===== src/rtl/ifu_pkg.sv =====
// Shared definitions for the instruction fetch unit: FSM encodings, width defaults and opcode ranges.
package ifu_pkg;

   localparam int IFU_INS_W   = 64;
   localparam int IFU_IADDR_W = 12;
   localparam int IFU_CNT_W   = 16;

   localparam logic [1:0] IFU_IDLE  = 2'd0;
   localparam logic [1:0] IFU_FETCH = 2'd1;
   localparam logic [1:0] IFU_DRAIN = 2'd2;
   localparam logic [1:0] IFU_WFI   = 2'd3;

   // Opcode lives in the top six bits of every instruction word.
   localparam int OPC_MSB = 63;
   localparam int OPC_LSB = 58;

   localparam logic [5:0] OPC_NOP       = 6'h00;
   localparam logic [5:0] OPC_ALU_FIRST = 6'h01;
   localparam logic [5:0] OPC_ALU_LAST  = 6'h1F;
   localparam logic [5:0] OPC_MEM_FIRST = 6'h20;
   localparam logic [5:0] OPC_MEM_LAST  = 6'h3D;
   localparam logic [5:0] OPC_WFI       = 6'h3F;

   function automatic logic isWfi(input logic [IFU_INS_W-1:0] ins);
      return ins[OPC_MSB:OPC_LSB] == OPC_WFI;
   endfunction

endpackage


===== src/rtl/ifu_fifo.sv =====
// Synchronous in-order FIFO with push/pop, occupancy count and head word; storage clears on reset.
module ifu_fifo #(
   parameter int W     = 64,
   parameter int DEPTH = 2,
   localparam int AW   = $clog2(DEPTH),
   localparam int CW   = $clog2(DEPTH + 1)
) (
   input  logic          clk,
   input  logic          rst,
   input  logic          push_i,
   input  logic [W-1:0]  data_i,
   input  logic          pop_i,
   output logic [W-1:0]  head_o,
   output logic [CW-1:0] count_o,
   output logic          empty_o
);

   logic [W-1:0]  mem_q [DEPTH];
   logic [AW-1:0] wrPtr_q, rdPtr_q;
   logic [CW-1:0] cnt_q;
   logic          full;

   assign full    = cnt_q == CW'(DEPTH);
   assign empty_o = cnt_q == '0;
   assign count_o = cnt_q;
   assign head_o  = mem_q[rdPtr_q];

   // Pointers wrap naturally because DEPTH is a power of two.
   always_ff @(posedge clk) begin
      if (rst) begin
         for (int i = 0; i < DEPTH; i++) mem_q[i] <= '0;
         wrPtr_q <= '0;
         rdPtr_q <= '0;
         cnt_q   <= '0;
      end else begin
         if (push_i) begin
            mem_q[wrPtr_q] <= data_i;
            wrPtr_q        <= wrPtr_q + AW'(1);
         end
         if (pop_i) rdPtr_q <= rdPtr_q + AW'(1);
         cnt_q <= cnt_q + CW'(push_i) - CW'(pop_i);
      end
   end

   assert property (@(posedge clk) disable iff (rst) !(push_i && full));
   assert property (@(posedge clk) disable iff (rst) !(pop_i && empty_o));

endmodule


===== src/rtl/ifu.sv =====
// Instruction fetch unit: SRAM reads into a small FIFO feeding decode, with WFI halt/resume.
// Optional IFU_PERF_CNT_EN adds saturating stall and WFI cycle counters.
module ifu
   import ifu_pkg::*;
#(
   parameter int IADDR_W = IFU_IADDR_W,
   parameter int INS_W   = IFU_INS_W,
   parameter int DEPTH   = 2,
   parameter int CNT_W   = IFU_CNT_W
) (
   input  logic               clk,
   input  logic               rst,
   input  logic               host_ifu_start,
   input  logic [IADDR_W-1:0] host_ifu_base_addr,
   input  logic [CNT_W-1:0]   host_ifu_ins_num,
   input  logic               host_ifu_resume,
   output logic               ifu_host_busy,
   output logic               ifu_host_done,
   output logic               ifu_iram_req,
   output logic [IADDR_W-1:0] ifu_iram_addr,
   input  logic [INS_W-1:0]   iram_ifu_rdata,
   output logic               ifu_idu_vld,
   output logic [INS_W-1:0]   ifu_idu_ins,
   input  logic               idu_ifu_rdy,
   input  logic               idu_ifu_wfi
`ifdef IFU_PERF_CNT_EN
   ,
   output logic [31:0]        ifu_perf_stall_cnt,
   output logic [31:0]        ifu_perf_wfi_cnt
`endif
);

   localparam int CW = $clog2(DEPTH + 1);

   logic [1:0]         state_q, state_d;
   logic [IADDR_W-1:0] addr_q, addr_d;
   logic [CNT_W-1:0]   issue_q, issue_d;
   logic [CNT_W-1:0]   deliver_q, deliver_d;
   logic               inflight_q;
   logic               done_q, done_d;

   logic [CW-1:0]      fifoCnt;
   logic               fifoEmpty;
   logic               pop, req, startOk;
   logic [CW:0]        occ;

   ifu_fifo #(.W(INS_W), .DEPTH(DEPTH)) uFifo (
      .clk     (clk),
      .rst     (rst),
      .push_i  (inflight_q),
      .data_i  (iram_ifu_rdata),
      .pop_i   (pop),
      .head_o  (ifu_idu_ins),
      .count_o (fifoCnt),
      .empty_o (fifoEmpty)
   );

   assign startOk     = (state_q == IFU_IDLE) & host_ifu_start;
   assign ifu_idu_vld = ~fifoEmpty & (state_q != IFU_WFI);
   assign pop         = ifu_idu_vld & idu_ifu_rdy;

   // Counting the same-cycle pop lets a full pipeline sustain one read per cycle.
   assign occ = (CW+1)'(fifoCnt) + (CW+1)'(inflight_q) - (CW+1)'(pop);
   assign req = (state_q == IFU_FETCH) & (issue_q != '0) & (occ < (CW+1)'(DEPTH));

   assign ifu_iram_req  = req;
   assign ifu_iram_addr = addr_q;
   assign ifu_host_busy = state_q != IFU_IDLE;
   assign ifu_host_done = done_q;

   always_comb begin
      state_d   = state_q;
      addr_d    = addr_q;
      issue_d   = issue_q;
      deliver_d = deliver_q;
      done_d    = 1'b0;
      if (req) begin
         addr_d  = addr_q + IADDR_W'(1);
         issue_d = issue_q - CNT_W'(1);
      end
      if (pop) deliver_d = deliver_q - CNT_W'(1);
      case (state_q)
         IFU_IDLE: begin
            if (host_ifu_start) begin
               if (host_ifu_ins_num != '0) begin
                  state_d   = IFU_FETCH;
                  addr_d    = host_ifu_base_addr;
                  issue_d   = host_ifu_ins_num;
                  deliver_d = host_ifu_ins_num;
               end else begin
                  done_d = 1'b1;
               end
            end
         end
         IFU_FETCH, IFU_DRAIN: begin
            if (pop && deliver_q == CNT_W'(1)) begin
               state_d = IFU_IDLE;
               done_d  = 1'b1;
            end else if (idu_ifu_wfi) begin
               state_d = IFU_WFI;
            end else if (issue_d == '0) begin
               state_d = IFU_DRAIN;
            end
         end
         IFU_WFI: begin
            if (host_ifu_resume) state_d = (issue_q != '0) ? IFU_FETCH : IFU_DRAIN;
         end
         default: state_d = IFU_IDLE;
      endcase
   end

   // Clearing inflight on reset discards any SRAM response still on its way.
   always_ff @(posedge clk) begin
      if (rst) begin
         state_q    <= IFU_IDLE;
         addr_q     <= '0;
         issue_q    <= '0;
         deliver_q  <= '0;
         inflight_q <= 1'b0;
         done_q     <= 1'b0;
      end else begin
         state_q    <= state_d;
         addr_q     <= addr_d;
         issue_q    <= issue_d;
         deliver_q  <= deliver_d;
         inflight_q <= req;
         done_q     <= done_d;
      end
   end

`ifdef IFU_PERF_CNT_EN
   logic [31:0] stallCnt_q, wfiCnt_q;

   always_ff @(posedge clk) begin
      if (rst || startOk) begin
         stallCnt_q <= '0;
         wfiCnt_q   <= '0;
      end else begin
         if (ifu_idu_vld && !idu_ifu_rdy && stallCnt_q != '1) stallCnt_q <= stallCnt_q + 32'd1;
         if (state_q == IFU_WFI && wfiCnt_q != '1) wfiCnt_q <= wfiCnt_q + 32'd1;
      end
   end

   assign ifu_perf_stall_cnt = stallCnt_q;
   assign ifu_perf_wfi_cnt   = wfiCnt_q;
`else
   logic unusedStart;
   assign unusedStart = startOk;
`endif

endmodule


===== config.mk =====
export PLATFORM = ihp-sg13g2
export DESIGN_NAME = ifu
export DESIGN_NICKNAME = d
export VERILOG_FILES = /design/src/rtl/ifu_pkg.sv /design/src/rtl/ifu_fifo.sv /design/src/rtl/ifu.sv
export SDC_FILE = /design/constraint.sdc
export NUM_CORES = 1
export LEC_CHECK = 0
export BUFFER_PORTS_ARGS = -buffer_cell sg13g2_buf_4
export CELL_PAD_IN_SITES_DETAIL_PLACEMENT = 0
export CELL_PAD_IN_SITES_GLOBAL_PLACEMENT = 1
export CORE_ASPECT_RATIO = 0.8
export CORE_MARGIN = 18
export CORE_UTILIZATION = 45
export DETAILED_ROUTE_END_ITERATION = 7
export HOLD_SLACK_MARGIN = 0.08
export PLACE_DENSITY = 0.82
export SYNTH_ARGS = -nofsm -noshare
export SYNTH_HDL_FRONTEND = slang
export SYNTH_SLANG_ARGS = --single-unit

===== constraint.sdc =====
create_clock -name clk -period 2 [get_ports clk]
set_input_delay 0.3 -clock clk [delete_from_list [all_inputs] [get_ports clk]]
set_output_delay 0.3 -clock clk [all_outputs]
set_load 0.005 [all_outputs]

; Yosys cells after proc, flatten, opt, wreduce, memory -nomap -nowiden
; Memories as Yosys holds them, arrays and structs flattened. A register that Yosys moved wholly into a read port is not among the register bits.
; Cells that the tools add are included.
[word_totals]
regBits = 52
latchBits = 0
mem_bits_rw = 128
mem_bits_ro = 0
input_bits = 98
out_inout_bits = 80
elab_cells = 78
n_memories = 1
[op_classes]
add_sub_neg = 9
n_mul = 0
n_div = 0
order_cmp = 1
n_eq_ne = 9
n_shift = 0
n_mux = 34
bitwise_logic = 5
n_reduce_logical = 10
[mem_list]
columns = name, depth, width, rd, rd_ports_with_merged_regs, wr, line
row1 = uFifo.mem_q, 2, 64, 1, 1, 2, ifu_fifo.sv:18  ; logic [W-1:0] mem_q [DEPTH];
[op_table]
columns = op, n
row1 = 2-to-1 mux 16 bit, 8
row2 = 2-to-1 mux 64 bit, 1
row3 = OR reduction 64 bit, 1
row4 = 2-to-1 mux 12 bit, 4
row5 = nonzero test 16 bit, 2
row6 = subtractor 16 x 1 -> 16 bit (second input constant), 2
row7 = == test 16 x 1 -> 1 bit (second input constant), 1
row8 = zero test 16 bit, 1
row9 = 2-to-1 mux 2 bit, 7
row10 = adder 12 x 1 -> 12 bit (second input constant), 1
row11 = 2-to-1 mux 1 bit, 12
row12 = != test 2 bit (second input constant), 3
row13 = case mux 2 bit (3 select lines), 1
row14 = bitwise AND 1 bit, 4
row15 = == test 2 bit (second input constant), 2
row16 = zero test 2 bit, 2
row17 = != test 4 bit (second input constant), 1
row18 = AND reduction 4 bit, 1
row19 = adder 2 x 1 -> 3 bit, 1
row20 = less-than comparator 3 x 2 -> 1 bit (second input constant), 1
row21 = subtractor 3 x 1 -> 3 bit, 1
row22 = adder 1 bit (second input constant), 2
row23 = adder 2 x 1 -> 2 bit, 1
row24 = == test 2 x 1 -> 1 bit (second input constant), 1
row25 = 7 further kinds, 7

; Depth between registers and ports, before layout
; Gate-level depths: netlist of the first run.
[depth]
ltp_word = 13
depth_mapped = 10
ltp_nobuf = 7

; Hierarchy
; Synthesis of the first run repeated with hierarchy kept, for this count alone.
[unflattened]
hier_cells = 995
hier_area_um2 = 17896.2
[by_module_without_submodules]
columns = mod, n_inst, cells_each, area_per_inst_um2, seq_area_each_um2
row1 = ifu_fifo, 1, 652, 12637.3, 6515.5
row2 = ifu, 1, 343, 5259.0, 2351.5

; Worst setup path after synthesis of the first run
; Ideal clock, no wire load.
[synth_path]
kind = register to register
start = register issue_q[14]
end = register state_q[1]
setup_ns = 0.117
arrival_time_ns = 1.273
required_time_ns = 1.883
path_slack_ns = 0.610
stages_incl_launch_ff = 10
path_buffers = 2
period_less_slack_ns = 1.390
path_cell_list = dfrbpq_1 -> nor3_2 -> and4_1 -> buf_8 -> a221oi_1 -> buf_4 -> nor2b_2 -> or3_1 -> nor4_2 -> a21o_1
[synth_via]
elab_chain_cells = 7
elab_cells_between_ends = 11
classes_between = add/sub: 1 / eq/ne: 1 / mux: 4 / bitwise: 2 / reduce/logical: 3
[synth_lines]
columns = item, line
row1 = "start, declared", ifu.sv:37  ; logic [CNT_W-1:0] issue_q, issue_d;
row2 = "start signal, assigned", ifu.sv:124  ; issue_q <= issue_d;
row3 = "parallel branches: the longest is 7 deep, another holds subtractor 16 x 1 -> 16 bit", -
row4 = "end signal, assigned", ifu.sv:122  ; state_q <= state_d;
row5 = "end, declared", ifu.sv:35  ; logic [1:0] state_q, state_d;
; Parallel ways; which one is timed is not known. The select of a mux whose other input is x is not followed.
; A chain may end at the register's enable or synchronous reset.

; Final worst setup path of the first run
[layout_path]
start = register uFifo.cnt_q[0] (netlist: uFifo.count_o[0])
end = output ifu_iram_req
[layout_via]
elab_chain_cells = 7
elab_cells_between_ends = 8
classes_between = add/sub: 2 / order compare: 1 / bitwise: 4 / reduce/logical: 1
[layout_lines]
columns = item, line
row1 = "start, declared", ifu_fifo.sv:20  ; logic [CW-1:0] cnt_q;
row2 = "start signal, assigned", ifu_fifo.sv:41  ; cnt_q <= cnt_q + CW'(push_i) - CW'(pop_i);
row3 = zero test 2 bit, ifu_fifo.sv:24  ; assign empty_o = cnt_q == '0;
row4 = inverter 1 bit, ifu.sv:59  ; assign ifu_idu_vld = ~fifoEmpty & (state_q != IFU_WFI);
row5 = bitwise AND 1 bit, ifu.sv:59
row6 = bitwise AND 1 bit, ifu.sv:60  ; assign pop = ifu_idu_vld & idu_ifu_rdy;
row7 = subtractor 3 x 1 -> 3 bit (*), ifu.sv:63  ; assign occ = (CW+1)'(fifoCnt) + (CW+1)'(inflight_q) - (CW+1)'(pop);
row8 = less-than comparator 3 x 2 -> 1 bit (*), ifu.sv:64  ; assign req = (state_q == IFU_FETCH) & (issue_q != '0) & (occ < (CW+1)'(DEPTH));
row9 = bitwise AND 1 bit (*), ifu.sv:64
row10 = "end, declared", ifu.sv:19  ; output logic ifu_iram_req,
; Every way passes the cells marked *; elsewhere a longest branch is shown, timed or not.

==> results of run 1 <==
==> area by class of cell <==
type	instances	area [µm²]
Sequential cell	181	8867
Fill cell	1739	12490
Tie cell	181	1314
Clock buffer	49	1504
Multi-Input combinational cell	589	6153
Inverter	73	397.4
Timing Repair Buffer	326	4184
Clock inverter	11	59.88
==> power groups by stage <==
stage	combinational (W)	clock, W	sequential, W
2_1_floorplan	0.00157	0	0.00589
4_1_cts	0.00247	0.00359	0.00597
5_1_grt	0.00273	0.00375	0.00602
6_report	0.00250	0.00355	0.00597
3_3_place_gp	0.00239	0	0.00600
3_5_place_dp	0.00240	0	0.00601
==> cell families (layout without fill, tap and decap cells) <==
group / Yosys count / in the layout / share of synthesized area (%)
simple gates: 274 / 274 / 14.46
mux: 67 / 67 / 7.606
buf+inv: 142 / 459 / 6.005
compound gates: 213 / 213 / 13.23
other cells: 1 / 181 / 0.04541
flops: 181 / 181 / 55.47
xor+xnor: 35 / 35 / 3.178
==> routing by layer <==
| metal | part of all wire (%) | vias to the layer above | track usage [%] |
|---|---|---|---|
| Metal5 | 0 | - | 0 |
| Metal1 | - | 4056 | - |
| Metal4 | 0.52 | 0 | 0 |
| Metal2 | 52 | 3326 | 20.28 |
| Metal3 | 48 | 54 | 15.54 |
==> state kept, by name, indices dropped and copies added, names as in the netlist, named ones only <==
register and cells:
deliver_q 16, ifu_host_done 1, ifu_iram_addr 12, inflight_q 1, issue_q 16, state_q 2, uFifo.count_o 2, uFifo.mem_q 128
uFifo.rdPtr_q 1, uFifo.wrPtr_q 1
==> worst max-delay path, delay by kind of cell, from the launching register on <==
family	cells	cell delay, ns
compound gates	2	0.44
buf+inv	3	0.43
flops	1	0.23
simple gates	1	0.10
==> final timing paths <==
kind / start / to / slack (ns) / cells past startpoint
max: uFifo.count_o[0]$_SDFF_PP0_ / ifu_iram_req / 0.13 / 6
min: iram_ifu_rdata[59] / uFifo.mem_q[1][59]$_SDFFCE_PN0P_ / 0.10 / 3
max reg2reg: issue_q[1]$_SDFF_PP0_ / state_q[1]$_SDFFE_PP0P_ / 0.40 / 8
min reg2reg: uFifo.mem_q[1][4]$_SDFFCE_PN0P_ / uFifo.mem_q[1][4]$_SDFFCE_PN0P_ / 0.30 / 2
==> synthesized netlist by cell type, types with 10 or more instances <==
master	number	area share (%)
mux2_1	67	7.6
buf_1	58	2.6
o21ai_1	100	5.7
inv_1	73	2.5
a22oi_1	78	5.3
nor3_1	10	0.57
a21oi_1	25	1.4
nor2_1	30	1.4
nand2_1	157	7.1
xnor2_1	15	1.4
dfrbpq_1	181	55
xor2_1	20	1.8
and2_1	12	0.68
==> through the flow <==
stage	instance area, µm²	util [%]
after floorplan	17290	-
after global placement	20050	57.34
after detailed placement	20050	57.34
after CTS	22300	63.77
after global routing	22480	64.29
final	22480	64.29
==> what timing repair did <==
action	CTS	global route
setup endpoints to repair	0	1
endpoints found under the hold margin	42	10
setup buffers	0	2
resized for setup	0	1
hold buffers	42	10
==> results_dict.tcl, run 1 <==
set metrics [dict create \
    hold_violations 0 \
    rsz0062_at_grt "false" \
    synth_cell_types 34 \
    vias_per_cell 5.274 \
    antenna_found_initial 0 \
    crit_path_end_kind "output pin" \
    path_cells "nand2b_1 -> a21o_1 -> a221oi_1 -> buf_1 -> buf_2 -> buf_4" \
    synth_warnings 1 \
    cp.arrival_ns 1.57 \
    violations "fanout limit" \
    final_cell_mix "181 x dfrbpq_1, 181 x tiehi, 178 x buf_4, 157 x nand2_1, 100 x o21ai_1" \
    setup_violations 0 \
    portBuffers 177 \
    taps 0 \
    num_rows 44 \
    ant_nets 0 \
    drtIter0Drc 287 \
    drt-total-wl_mm 33.48 \
    critPathKind "flip-flop to output pin" \
    place_congestion 0.5368 \
    layoutNonFillerInstCount 1410 \
    dp_cells 1296 \
    comb_power_share_pct 20.8 \
    slowest_stage "a221oi_1" \
    cp_max_fo 8 \
    crit_required_ns 1.70 \
    syn_avg_cell_area_um2 17.51 \
    fin_nets 1499 \
    n_antenna_cell 0 \
    fp.coreArea_um2 34970 \
    setup_ws_ns 0.1347 \
    tightest_slew_ns 0.5530 \
    cellPowerDensity_nw_per_um2 534.6 \
    wirelength_metal2_mm 17.30 \
    p_leak_nw 943.6 \
    internal-power_w 0.009337 \
    path_clk_slew_ns 0.03 \
    tritoncts.num_buffers 49 \
    cap_viol_max_count 0 \
    dp_hpwl_mm 26.30 \
    cts_tree "done" \
    die_area_um2 50480 \
    switching_power_w 0.002680 \
    grt_max_degree 17 \
    drv_fanout 1 \
    min_period_ns 1.865 \
    max_stage_delay_ns 0.30 \
    synth_top_flop_cell "dfrbpq_1" \
    overflow 0 \
    swShare_pct 22.30 \
    cts_buffer_depth 3 \
    relSlewSlack_pct 77.95 \
    final.setup.tns_ns 0 \
    hold_class "primary input to flip-flop" \
    vdd_ir_drop_max_uv 14620 \
    syn_to_final_growth_pct 40.61 \
    clock_skew_ns 0.006446 \
    drive_gt1_share_pct 17.80 \
    htree_num_levels 5 \
    cp-start-kind "flip-flop" \
    total_power_w 0.01202 \
    fmax_mhz 536.1 \
    syn-cell-area_um2 15990 \
    initial_core_util_pct 45.72 \
    grt_pass1_vias 8040 \
    num_vias 7436 \
    metal3WireLength_mm 16.00 \
    clockRootBuffer "buf_8" \
    clock_latency_ns 0.37 \
    outcome "finished with violations" \
    wire_per_inst_um 23.74 \
    netlist_instances 913 \
    wl_metal4_um 174 \
    ios 178 \
    ys_ff_latch 181 \
    timing.final.crit_share_pct 93.26 \
    track_usage_pct 8.837 \
    power_frac_seq_pct 49.7 \
    grt_pass1_wl_mm 52.29 \
    drc 0 \
    slew_viol_final 0 \
    fp.dieH_um 204.6 \
    fp.dieW_um 246.7 \
    pre_cts_slack_ns 0.3058 \
    clock-sinks 181 \
    fin_hold_ws_ns 0.1026 \
    dr.pass1.iters 6 \
    synth-seq-area-share_pct 55.47 \
    power.share.clock_pct 29.5 \
]
(Power assumes the default switching activity.)
==> inputs of run 2 (changes only) <==
- REMOVE_ABC_BUFFERS: not set -> 1
==> run 2 against run 1 <==
  * The flow still finishes with violations (fanout limit)
  * Highest routed layer is now Metal5
  * Die area did not move
  * Cell area fell by 0.34%
  * Routed wire length up 2.0%
  * Combinational power hardly changed
  * Count of clock-buffer cells in the layout unchanged
  * Sequential power hardly changed
  * Clock power hardly changed
==> results_dict.tcl, run 2 (synthesized netlist as in run 1, its figures left out) <==
set metrics [dict create \
    top_regs "uFifo.mem_q (128), deliver_q (16), issue_q (16)" \
    ios 178 \
    antenna_found_initial 0 \
    grt_pass1_vias 7980 \
    outcome "finished with violations" \
    tritoncts.num_buffers 49 \
    final.setup.tns_ns 0 \
    hold_class "primary input to flip-flop" \
    die_area_um2 50480 \
    clockRootBuffer "buf_8" \
    cap_viol_max_count 0 \
    swShare_pct 22.20 \
    place_congestion 0.5519 \
    vias_per_cell 5.293 \
    rr_startpoint "uFifo.count_o[0]$_SDFF_PP0_" \
    crit_family "compound AO/OA/AOI/OAI gates" \
    metal3WireLength_mm 15.50 \
    cp-endpoint "ifu_iram_req" \
    fp.dieH_um 204.6 \
    cellPowerDensity_nw_per_um2 535.3 \
    drc 0 \
    track_usage_pct 9.009 \
    drive_gt1_share_pct 17.92 \
    min_period_ns 1.794 \
    n_antenna_cell 0 \
    syn_to_final_growth_pct 40.13 \
    wl_metal4_um 398 \
    drv_fanout 1 \
    path_cells "nand2b_1 -> a21o_1 -> a221oi_1 -> buf_1 -> buf_4" \
    setup_violations 0 \
    p_leak_nw 945.4 \
    slowest_stage "a221oi_1" \
    clock_skew_ns 0.006666 \
    worst_r2r_endpoint "deliver_q[5]$_SDFF_PP0_" \
    comb_power_share_pct 20.7 \
    grt_max_degree 17 \
    timing.final.crit_share_pct 89.71 \
    cts_tree "done" \
    dr.pass1.iters 4 \
    relSlewSlack_pct 78.44 \
    top_register "uFifo.mem_q" \
    power_frac_seq_pct 49.7 \
    reg2reg_depth 8 \
    num_vias 7415 \
    num_rows 44 \
    max_stage_delay_ns 0.32 \
    cp.depth 5 \
    grt_pass1_wl_mm 53.34 \
    cp_max_fo 7 \
    overflow 0 \
    startpoint "uFifo.count_o[0]$_SDFF_PP0_" \
    tightest_slew_ns 0.5405 \
    fin_nets 1490 \
    cp.arrival_ns 1.49 \
    hold_violations 0 \
    crit_required_ns 1.70 \
    drtIter0Drc 282 \
    ant_nets 0 \
    cts_buffer_depth 3 \
    taps 0 \
    switching_power_w 0.002662 \
    internal-power_w 0.009330 \
    violations "fanout limit" \
    clock-sinks 181 \
    rsz0062_at_grt "false" \
    wire_per_inst_um 24.37 \
    fp.coreArea_um2 34970 \
    final_cell_area_um2 22400 \
    crit_path_end_kind "output pin" \
    htree_num_levels 5 \
    total_power_w 0.01199 \
    reg2reg_slack_ns 0.32 \
    portBuffers 177 \
    cp-start-kind "flip-flop" \
    critical_path_buf_inv_count 2 \
    dp_hpwl_mm 26.29 \
    slew_viol_final 0 \
    final_cell_mix "181 x dfrbpq_1, 181 x tiehi, 179 x buf_4, 157 x nand2_1, 100 x o21ai_1" \
    path_clk_slew_ns 0.03 \
    initial_core_util_pct 45.72 \
    layoutNonFillerInstCount 1401 \
    fp.dieW_um 246.7 \
    largest_reg_flops 128 \
    fillCellCount 1750 \
    fmax_mhz 557.3 \
    wirelength_metal2_mm 18.20 \
    vdd_ir_drop_max_uv 12560 \
    dp_cells 1294 \
    top_layer "Metal5" \
    power.share.clock_pct 29.6 \
    critPathKind "flip-flop to output pin" \
    drt-total-wl_mm 34.15 \
    clock_latency_ns 0.37 \
    place_area_um2 20070 \
]
run 2: cell count changes in the layout (fill, tap and decap cells not counted), sizes merged:
cell / before / now
dlygate4sd3: 52 / 47
buf: 323 / 319
run 2: how the worst min path moves through the flow:
stage                                           from                          endpoint  slack, ns  cells past startpoint
floorplan            uFifo.mem_q[1][0]$_SDFFCE_PN0P_   uFifo.mem_q[1][0]$_SDFFCE_PN0P_       0.28                      2
global placement    uFifo.mem_q[1][19]$_SDFFCE_PN0P_  uFifo.mem_q[1][19]$_SDFFCE_PN0P_       0.29                      2
detailed placement  uFifo.mem_q[1][27]$_SDFFCE_PN0P_  uFifo.mem_q[1][27]$_SDFFCE_PN0P_       0.29                      2
CTS                               iram_ifu_rdata[57]  uFifo.mem_q[1][57]$_SDFFCE_PN0P_       0.08                      3
global route                      iram_ifu_rdata[38]  uFifo.mem_q[1][38]$_SDFFCE_PN0P_       0.08                      3
finish                            iram_ifu_rdata[38]  uFifo.mem_q[1][38]$_SDFFCE_PN0P_        0.1                      3
run 2: worst reg2reg max path: stages, from the launching register on:
cell	delay, ns
dfrbpq_1	0.25
nor2_1	0.09
nand3b_1	0.28
buf_1	0.20
nor3_1	0.24
nand2_1	0.15
o21ai_1	0.15
and2_1	0.13
o21ai_1	0.06
run 2: layout make-up:
class | count | area [µm²] | area share (%)
clock buffer | 49 | 1504 | 6.714
timing repair buffer | 317 | 4108 | 18.34
tie | 181 | 1314 | 5.864
sequential | 181 | 8867 | 39.58
inverter | 73 | 397.4 | 1.774
clock inverter | 11 | 59.88 | 0.2673
multi-input combinational | 589 | 6153 | 27.46
run 2: power by group through the flow:
stage	sequential, W	combinational [W]	clock, W
after floorplan	0.00597	0.00142	0
after detailed placement	0.00601	0.00241	0
after global routing	0.00601	0.00274	0.00375
after CTS	0.00597	0.00249	0.00358
final	0.00597	0.00248	0.00355
after global placement	0.00600	0.00240	0
run 2: metrics by stage:
stage	utilization [%]	hold slack (ns)	setup slack (ns)
2_1_floorplan	-	0.2775	-2.642
3_3_place_gp	57.40	0.2870	0.3404
3_5_place_dp	57.40	0.2918	0.2914
4_1_cts	63.79	0.08044	0.1631
5_1_grt	64.07	0.08080	0.02902
6_report	64.07	0.09916	0.2058
run 2: routing by layer:
metal	vias to the layer above	global-route usage [%]
Metal5	-	0
Metal1	4046	-
Metal2	3291	21.62
Metal3	72	15.05
Metal4	6	0.09610
run 2: what timing repair did:
action / CTS / global route
hold buffers: 41 / 6
hold endpoints to repair: 41 / 6
setup endpoints to repair: 0 / 0
setup buffers: 0 / 0
resized for setup: 0 / 0
==> inputs of run 3 (changes only) <==
- ABC_AREA: not set -> 1
- CORE_UTILIZATION: 45 -> 44
- PLACE_DENSITY: 0.82 -> 0.83
==> run 3 against run 2 <==
  * The flow still finishes with violations (fanout limit)
  * Critical path depth grew 12
  * Combinational power shrank 22%
  * Sequential share of layout area grew 0.18 points
  * Register-to-register slack lost 0.18 ns
  * Largest power group unchanged
==> results_dict.tcl, run 3 <==
set metrics [dict create \
    cp-start-kind "flip-flop" \
    violations "fanout limit" \
    switching_power_w 0.002383 \
    cellPowerDensity_nw_per_um2 500.2 \
    drv_fanout 1 \
    htree_num_levels 5 \
    num_vias 7898 \
    fp.dieW_um 249.9 \
    slew_viol_final 0 \
    fmax_mhz 537.4 \
    final_common_cell "nand2_1" \
    timing.final.crit_share_pct 93.04 \
    synth_cell_types 29 \
    register_area_um2 8871 \
    critPathKind "flip-flop to flip-flop" \
    synth_warnings 1 \
    relSlewSlack_pct 87.75 \
    antenna_found_initial 0 \
    cap_viol_max_count 0 \
    multiInputGateArea_um2 5821 \
    overflow 0 \
    track_usage_pct 8.730 \
    fp.dieH_um 207.1 \
    cts_buffer_depth 3 \
    pre_cts_slack_ns 0.02279 \
    wire_per_inst_um 21.66 \
    place_area_um2 20190 \
    n_antenna_cell 0 \
    final_cell_area_um2 22310 \
    num_rows 45 \
    clock_skew_ns 0.007628 \
    synth-seq-area-share_pct 55.05 \
    dr.pass1.iters 4 \
    dp_hpwl_mm 26.97 \
    final_util_pct 61.41 \
    power_frac_seq_pct 50.8 \
    ios 178 \
    drtIter0Drc 318 \
    fin_hold_ws_ns 0.1026 \
    synth_top_area_cell "dfrbpq_1" \
    comb_power_share_pct 17.4 \
    syn-cell-area_um2 16110 \
    top_regs "uFifo.mem_q (128), deliver_q (16), issue_q (16)" \
    swShare_pct 21.35 \
    synth_top_flop_cell "dfrbpq_1" \
    grt_pass1_wl_mm 53.22 \
    final_cell_mix "241 x nand2_1, 227 x o21ai_1, 181 x tiehi, 179 x dfrbpq_1" \
    vdd_ir_drop_max_uv 11880 \
    fp.coreArea_um2 36330 \
    syn_to_final_growth_pct 38.51 \
    fillCellCount 1925 \
    largest_reg_flops 128 \
    rsz0062_at_grt "true" \
    syn_avg_cell_area_um2 14.92 \
    internal-power_w 0.008776 \
    top_register "uFifo.mem_q" \
    min_period_ns 1.861 \
    fin_nets 1660 \
    yosysMostFrequentCell "nand2_1" \
    outcome "finished with violations" \
    cp.arrival_ns 2.11 \
    drt-total-wl_mm 34.02 \
    grt_pass1_vias 8417 \
    crit_required_ns 2.25 \
    clockRootBuffer "buf_8" \
    power.share.clock_pct 31.8 \
    place_congestion 0.5283 \
    p_leak_nw 1021 \
    wl_metal4_um 356 \
    hold_violations 0 \
    hold_class "primary input to flip-flop" \
    synth_top_area_share_pct 55.05 \
    ys_ff_latch 181 \
    grt_max_degree 17 \
    crit_path_end_kind "flip-flop" \
    taps 0 \
    cp_max_fo 3 \
    die_area_um2 51770 \
    path_clk_slew_ns 0.03 \
    clock-sinks 181 \
    tritoncts.num_buffers 49 \
    metal3WireLength_mm 15.85 \
    tightest_slew_ns 0.3072 \
    setup_ws_ns 0.1392 \
    ant_nets 0 \
    synthTopCellsByArea "dfrbpq_1 55%, o21ai_1 13%, nand2_1 11%" \
    portBuffers 177 \
    netlist_instances 1080 \
    cts_tree "done" \
    wirelength_metal2_mm 17.82 \
    vias_per_cell 5.027 \
    drc 0 \
    initial_core_util_pct 44.33 \
    final.setup.tns_ns 0 \
    synth_commonest_cells "241 x nand2_1, 227 x o21ai_1, 181 x dfrbpq_1, 166 x inv_1, 55 x buf_1" \
    drive_gt1_share_pct 17.12 \
    setup_violations 0 \
    clock_latency_ns 0.37 \
]
run 3: cell types whose count changed in the layout (fill, tap and decap cells not counted), moves of 19 or more:
cell / change
inv_1: +93
buf_1: +19
a22oi_1: -77
a21oi_1: +26
nand2_1: +84
o21ai_1: +127
mux2_1: -67
run 3: worst paths after layout:
check                                                 startpoint                               end  slack [ns]  depth (start not counted)
worst max-delay path                 uFifo.count_o[1]$_SDFF_PP0_      ifu_iram_addr[11]$_SDFF_PP0_        0.14                         17
worst min-delay path                          iram_ifu_rdata[59]  uFifo.mem_q[0][59]$_SDFFCE_PN0P_        0.10                          3
worst max register to register       uFifo.count_o[1]$_SDFF_PP0_      ifu_iram_addr[11]$_SDFF_PP0_        0.14                         17
worst min register to register  uFifo.mem_q[1][22]$_SDFFCE_PN0P_  uFifo.mem_q[1][22]$_SDFFCE_PN0P_        0.29                          2
run 3: cell type report:
cell class | instances | area share, %
Inverter | 168 | 4.115
Tie cell | 181 | 5.888
Multi-Input combinational cell | 671 | 26.09
Clock buffer | 49 | 6.741
Timing Repair Buffer | 310 | 17.14
Sequential cell | 181 | 39.76
Clock inverter | 11 | 0.2684
run 3: worst max-delay path, cell delays in order, from the launching register on:
cell and delay (ns):
dfrbpq_1 0.21, inv_1 0.05, nand2_1 0.05, nand3_1 0.15, nand2_2 0.06, nand2_2 0.07
a21oi_2 0.09, nand2b_2 0.08, nor2b_2 0.07, nand2_2 0.07, nor2_2 0.08, nand2_2 0.07
nor2_2 0.09, nand3_1 0.16, nor2_2 0.12, nand4_1 0.12, xor2_1 0.13, a21oi_2 0.06
run 3: per-stage QoR:
step                total power, W  std cells
finish                     0.01116       1571
global route               0.01164       1571
CTS                        0.01122       1561
detailed placement        0.007599       1472
global placement          0.007580       1472
floorplan                 0.006719       1201
run 3: metal layers:
layer   global-route usage, %  up-vias  share of wire (%)
Metal5                      0        -                  0
Metal4                      0        0                1.0
Metal3                  15.02       73                 47
Metal2                  20.43     3471                 52
Metal1                      -     4354                  -
run 3: cells by family after synthesis:
logic type | share of synthesized area (%)
AO/OA/AOI/OAI | 16.24
XOR/XNOR | 1.532
buffers and inverters | 8.842
flip-flops | 55.05
other | 0.04506
AND/OR/NAND/NOR | 18.29
run 3: what timing repair did:
| item | 4_1_cts | 5_1_grt |
|---|---|---|
| setup endpoints to repair | 0 | 7 |
| hold buffers | 29 | 0 |
| resized for setup | 0 | 3 |
| setup buffers | 0 | 10 |
| endpoints found under the hold margin | 46 | 0 |
run 3: power by group through the flow:
stage                     Clock [W]  Combinational (W)  Sequential, W
after global placement            0            0.00188        0.00570
after global routing        0.00376            0.00218        0.00570
final                       0.00355            0.00194        0.00567
after detailed placement          0            0.00189        0.00571
after CTS                   0.00361            0.00194        0.00567
after floorplan                   0            0.00101        0.00571
